--- src/rtl/branch_pred_table.sv ---
`default_nettype none
// ============================================================================
// Module   : branch_pred_table
// Purpose  : Direct-mapped branch target buffer with 2-bit saturating
//            counters. The fetch PC is looked up combinationally. The
//            fetch-time hit and prediction are carried through the s1 (decode)
//            barrier. Branch-unit decisions are committed against the PC that
//            is held in decode.
// Ports    : clk, rst_n             - clock (posedge), async active-low reset
//            pc_f                   - fetch PC
//            stall_s1, flush_s1     - decode barrier hold / squash
//            hit_f, pred_f, target_f- fetch-stage lookup result
//            hit_d, pred_d          - lookup result of the decode instruction
//            wr_tag, wr_pred        - allocate / counter-update requests
//            taken_d, target_d      - resolved direction and target in decode
// Revision : 1.0 - initial release
// ============================================================================
module branch_pred_table #(
    parameter int IDX_BITS = 4,
    parameter int PC_W     = 32
) (
    input  logic            clk,
    input  logic            rst_n,
    input  logic [PC_W-1:0] pc_f,
    input  logic            stall_s1,
    input  logic            flush_s1,
    output logic            hit_f,
    output logic            pred_f,
    output logic [PC_W-1:0] target_f,
    output logic            hit_d,
    output logic            pred_d,
    input  logic            wr_tag,
    input  logic            wr_pred,
    input  logic            taken_d,
    input  logic [PC_W-1:0] target_d
);

    localparam int ENTRIES = 2 ** IDX_BITS;
    localparam int TAG_W   = PC_W - IDX_BITS - 2;

    // Table storage
    logic             r_valid  [ENTRIES];
    logic [TAG_W-1:0] r_tag    [ENTRIES];
    logic [PC_W-1:0]  r_target [ENTRIES];
    logic [1:0]       r_ctr    [ENTRIES];

    // s1 barrier
    logic [PC_W-1:0]  r_pc_d;
    logic             r_hit_d;
    logic             r_pred_d;

    logic [IDX_BITS-1:0] w_idx_f;
    logic [TAG_W-1:0]    w_tag_f;
    logic [IDX_BITS-1:0] w_idx_d;
    logic [TAG_W-1:0]    w_tag_d;
    logic                w_hit_f;
    logic                w_hit_d;
    logic                w_unused;

    assign w_idx_f = pc_f[IDX_BITS+1:2];
    assign w_tag_f = pc_f[PC_W-1:IDX_BITS+2];
    assign w_idx_d = r_pc_d[IDX_BITS+1:2];
    assign w_tag_d = r_pc_d[PC_W-1:IDX_BITS+2];

    // Word-aligned PCs: the byte-offset bits carry no information here.
    assign w_unused = ^{pc_f[1:0], r_pc_d[1:0]};

    // Lookup reads only registered table state, so a write in this cycle
    // becomes visible at the next cycle.
    assign w_hit_f  = r_valid[w_idx_f] && (r_tag[w_idx_f] == w_tag_f);
    assign hit_f    = w_hit_f;
    assign pred_f   = w_hit_f & r_ctr[w_idx_f][1];
    assign target_f = w_hit_f ? r_target[w_idx_f] : '0;

    // The entry may have been replaced since this instruction was fetched,
    // so the counter update re-checks the tag against pc_d.
    assign w_hit_d  = r_valid[w_idx_d] && (r_tag[w_idx_d] == w_tag_d);

    assign hit_d    = r_hit_d;
    assign pred_d   = r_pred_d;

    // s1 barrier: flush wins over stall.
    always_ff @(posedge clk or negedge rst_n) begin
        if (!rst_n) begin
            r_pc_d   <= '0;
            r_hit_d  <= 1'b0;
            r_pred_d <= 1'b0;
        end else if (flush_s1) begin
            r_pc_d   <= pc_f;
            r_hit_d  <= 1'b0;
            r_pred_d <= 1'b0;
        end else if (!stall_s1) begin
            r_pc_d   <= pc_f;
            r_hit_d  <= w_hit_f;
            r_pred_d <= pred_f;
        end
    end

    // Table update. A stall blocks the update; a flush does not, because the
    // branch unit flushes while it commits its own correction.
    always_ff @(posedge clk or negedge rst_n) begin
        if (!rst_n) begin
            for (int i = 0; i < ENTRIES; i++) begin
                r_valid[i]  <= 1'b0;
                r_tag[i]    <= '0;
                r_target[i] <= '0;
                r_ctr[i]    <= 2'b01;
            end
        end else if (!stall_s1) begin
            if (wr_tag) begin
                // Allocation sets a weak counter; it overrides wr_pred.
                r_valid[w_idx_d]  <= 1'b1;
                r_tag[w_idx_d]    <= w_tag_d;
                r_target[w_idx_d] <= target_d;
                r_ctr[w_idx_d]    <= taken_d ? 2'b10 : 2'b01;
            end else if (wr_pred && w_hit_d) begin
                if (taken_d) begin
                    r_target[w_idx_d] <= target_d;
                    if (r_ctr[w_idx_d] != 2'b11) begin
                        r_ctr[w_idx_d] <= r_ctr[w_idx_d] + 2'b01;
                    end
                end else if (r_ctr[w_idx_d] != 2'b00) begin
                    r_ctr[w_idx_d] <= r_ctr[w_idx_d] - 2'b01;
                end
            end
        end
    end

endmodule
`default_nettype wire
--- config.mk ---
export PLATFORM = ihp-sg13g2
export DESIGN_NAME = branch_pred_table
export DESIGN_NICKNAME = d
export VERILOG_FILES = /design/src/rtl/branch_pred_table.sv
export SDC_FILE = /design/constraint.sdc
export NUM_CORES = 2
export LEC_CHECK = 0
export BUFFER_PORTS_ARGS = -buffer_cell sg13g2_buf_2
export CAP_MARGIN = 20
export CORE_AREA = 24 24 575 303
export DETAILED_ROUTE_END_ITERATION = 8
export DIE_AREA = 0 0 599 327
export GPL_TIMING_DRIVEN = 0
export PLACE_DENSITY = 0.85
export SLEW_MARGIN = 20
export SYNTH_ARGS = -nofsm -noshare
export SYNTH_HDL_FRONTEND = slang
export SYNTH_SLANG_ARGS = --single-unit
--- constraint.sdc ---
create_clock -name clk -period 2.6 [get_ports clk]
set_input_delay 0.13 -clock clk [delete_from_list [all_inputs] [get_ports clk]]
set_output_delay 0.13 -clock clk [all_outputs]
set_load 0.05 [all_outputs]
==> results.ini <==
[pwr]
power.density_mw_per_mm2 = 460
ir_worst_vdd_v = 0.00746
p_total_w = 0.0524
p_leak_nw = 3680

[final_layout]
final_area_mm2 = 0.114
syn_to_final_growth_pct = 21.9
instances_no_fill = 4139
num-nets-final = 4210
drive_gt1_share_pct = 19.7
final_cell_mix = mux2_1 (1094), dfrbpq_1 (991), buf_1 (520), mux4_1 (393), buf_16 (326)
final_common_cell = mux2_1
antenna_cells = 0

[synthesis]
yosysUniqueCellTypes = 33
syn_nets = 3294
ys_ff_latch = 1008
yosysWarnings = 1
syn_avg_cell_area_um2 = 29.0
synth_cells = 3223
synth-seq-area-share_pct = 52.8
netlist_area_mm2 = 0.0935

[outcome]
status = finished with violations
violations = max-fanout violations, negative setup slack

[route]
wl_mm = 273
wl_metal3_mm = 134
metal2Wirelength_mm = 110
ant_nets = 0
routed.top_layer = Metal5
wl_metal4_mm = 17.4
wl_per_cell_um = 66.0
drt_first_pass_iters = 5
vias = 35900
via_per_inst = 8.67
drc_errors = 0
drt_iter0_markers = 3317

[clock_network]
clk_latency_ns = 0.42
htree_levels = 5
numCtsBuffers = 175
cts_tree = done
clkTransAtPathRegs_ns = 0.02
numClockSinks = 1008
root_buffer = buf_16
cts_max_path_buffers = 4

[sta]
final-hold-violation-count = 0
rsz0062_at_grt = true
layout_min_cycle_time_ns = 3.07
final-setup-viol-count = 684
drv_fanout = 1
fmax_ghz = 0.325
drv_slew = 0
setup_ws_ns = -0.474
hold_slack_ns = 0.213
period_share_pct = 118
maxSlewHeadroom_pct = 75.7
skew_ns = 0.0153
worst-slew-pin-transition_ns = 0.608

[critical_path]
cp-start-kind = flop
critPathMaxFanout = 8
arrival_ns = 3.36
cp-end-kind = flop
path_class = flop to flop
cp.required_ns = 2.88

[grt]
overflow = 0
grt_max_degree = 17
grt_pass1_wl_mm = 356
grt_use_total_pct = 16.5
grt_pass1_vias = 35700
antenna_found_initial = 0

[placement]
port_buffers = 65
place_congestion = 0.566
placed_cells = 3764
dp_hpwl_mm = 194
placed_area_mm2 = 0.0975

[floorplanning]
die_area_mm2 = 0.196
taps = 0
core_mm2 = 0.152
die_h_um = 327
die_x_um = 599
io-pin-count = 107
initial_utilization_pct = 61.5
row_count = 73

[flow_run]
drv_cap = 0

[worst_hold_path]
hold_class = primary input to flop

## cell usage after synthesis
library cell / count / area share [%]
mux2_1: 1095 / 21
dfrbpq_1: 1008 / 53
mux4_1: 393 / 16
buf_1: 171 / 1.3
buf_2: 81 / 0.79
nor2_1: 54 / 0.42
buf_8: 48 / 1.2
buf_16: 45 / 2.2
nor2b_1: 38 / 0.37
xor2_1: 38 / 0.59
xnor2_1: 29 / 0.45
buf_4: 28 / 0.43
o21ai_1: 28 / 0.27
nand2_1: 23 / 0.18
a21oi_2: 21 / 0.33
a21oi_1: 19 / 0.18
or2_1: 19 / 0.18
nand2b_1: 16 / 0.16
inv_1: 10 / 0.058
nand4_1: 10 / 0.12
a22oi_1: 8 / 0.093
nor3_1: 7 / 0.068
nand3_1: 6 / 0.058
nor4_1: 5 / 0.058
or3_1: 5 / 0.068
a221oi_1: 4 / 0.062
nand3b_1: 3 / 0.041
nor4_2: 3 / 0.070
a21o_1: 2 / 0.027
nor3_2: 2 / 0.035
or4_1: 2 / 0.031
and3_1: 1 / 0.014
inv_2: 1 / 0.0078
## metrics by stage
stage	setup slack (ns)	TNS, ns	util [%]
3_5_place_dp	-2.39	-1881.59	64.2
3_3_place_gp	-9.40	-8908.44	61.9
2_1_floorplan	0.496	0	-
6_report	-0.474	-224.18	75.0
5_1_grt	-0.417	-187.02	75.0
4_1_cts	-0.233	-106.01	72.6
## timing repair
item	4_1_cts	5_1_grt
pin swaps	33	25
endpoints found under the hold margin	220	0
gates resized for setup	554	278
endpoints found under the setup margin	1016	856
hold buffers	59	0
setup buffers	54	89
## routing by layer
metal,global-route usage (%),up-vias
Metal2,31.9,18000
Metal3,31.3,2358
Metal4,0.767,334
Metal1,-,15200
Metal5,2.00,-
## where the power goes
part	total, W	switching, W	internal (W)
clock network	0.0151	0.00520	0.00991
logic	0.00843	0.00345	0.00497
registers	0.0288	0.00217	0.0266
total	0.0524	0.0108	0.0415
## path summary, 6_finish.rpt
check	to	startpoint	cells past startpoint	slack [ns]
max in group asynchronous	r_target[125]	rst_n	7	1.05
max reg2reg	r_target[150]	r_pc_d[2]	20	-0.47
min	r_ctr[29]	taken_d	4	0.21
min in group asynchronous	r_tag[83]	rst_n	3	0.39
min reg2reg	r_target[152]	r_target[152]	1	0.31
max	r_target[150]	r_pc_d[2]	20	-0.47
## cell type report
type	count	area [um2]
Fill cell	4763	38000
Inverter	11	76.2
Timing Repair Buffer	740	11400
Clock buffer	177	8030
Sequential cell	1008	49400
Buffer	372	6190
Multi-Input combinational cell	1831	38800
## sequential cells by signal, summed over array words and instances (netlist names)
name      cells
hit_d         1
pred_d        1
r_ctr        32
r_pc_d       30
r_tag       416
r_target    512
r_valid      16
## worst max-delay path, stage by stage (launching register included)
cell,delay (ns)
dfrbpq_2,0.20
buf_16,0.09
buf_16,0.08
buf_16,0.08
buf_16,0.07
buf_2,0.14
mux4_1,0.20
a22oi_1,0.29
nand2b_1,0.13
a21oi_1,0.10
a22oi_1,0.24
or4_1,0.33
nor4_2,0.15
buf_8,0.13
buf_16,0.08
buf_16,0.07
a21oi_2,0.09
buf_8,0.13
buf_16,0.09
buf_16,0.08
mux2_1,0.15
## cells by family (layout without fill, tap and decap cells)
family                 Yosys count  count (layout)  synth area share [%]
flip-flops                    1008            1008                  52.8
AND/OR/NAND/NOR                194             194                  1.87
AO/OA/AOI/OAI                   82              82                 0.965
buffers and inverters          384            1300                  6.01
XOR/XNOR                        67              67                  1.04
multiplexers                  1488            1488                  37.3
No activity file was read; power rests on OpenSTA's default activity.
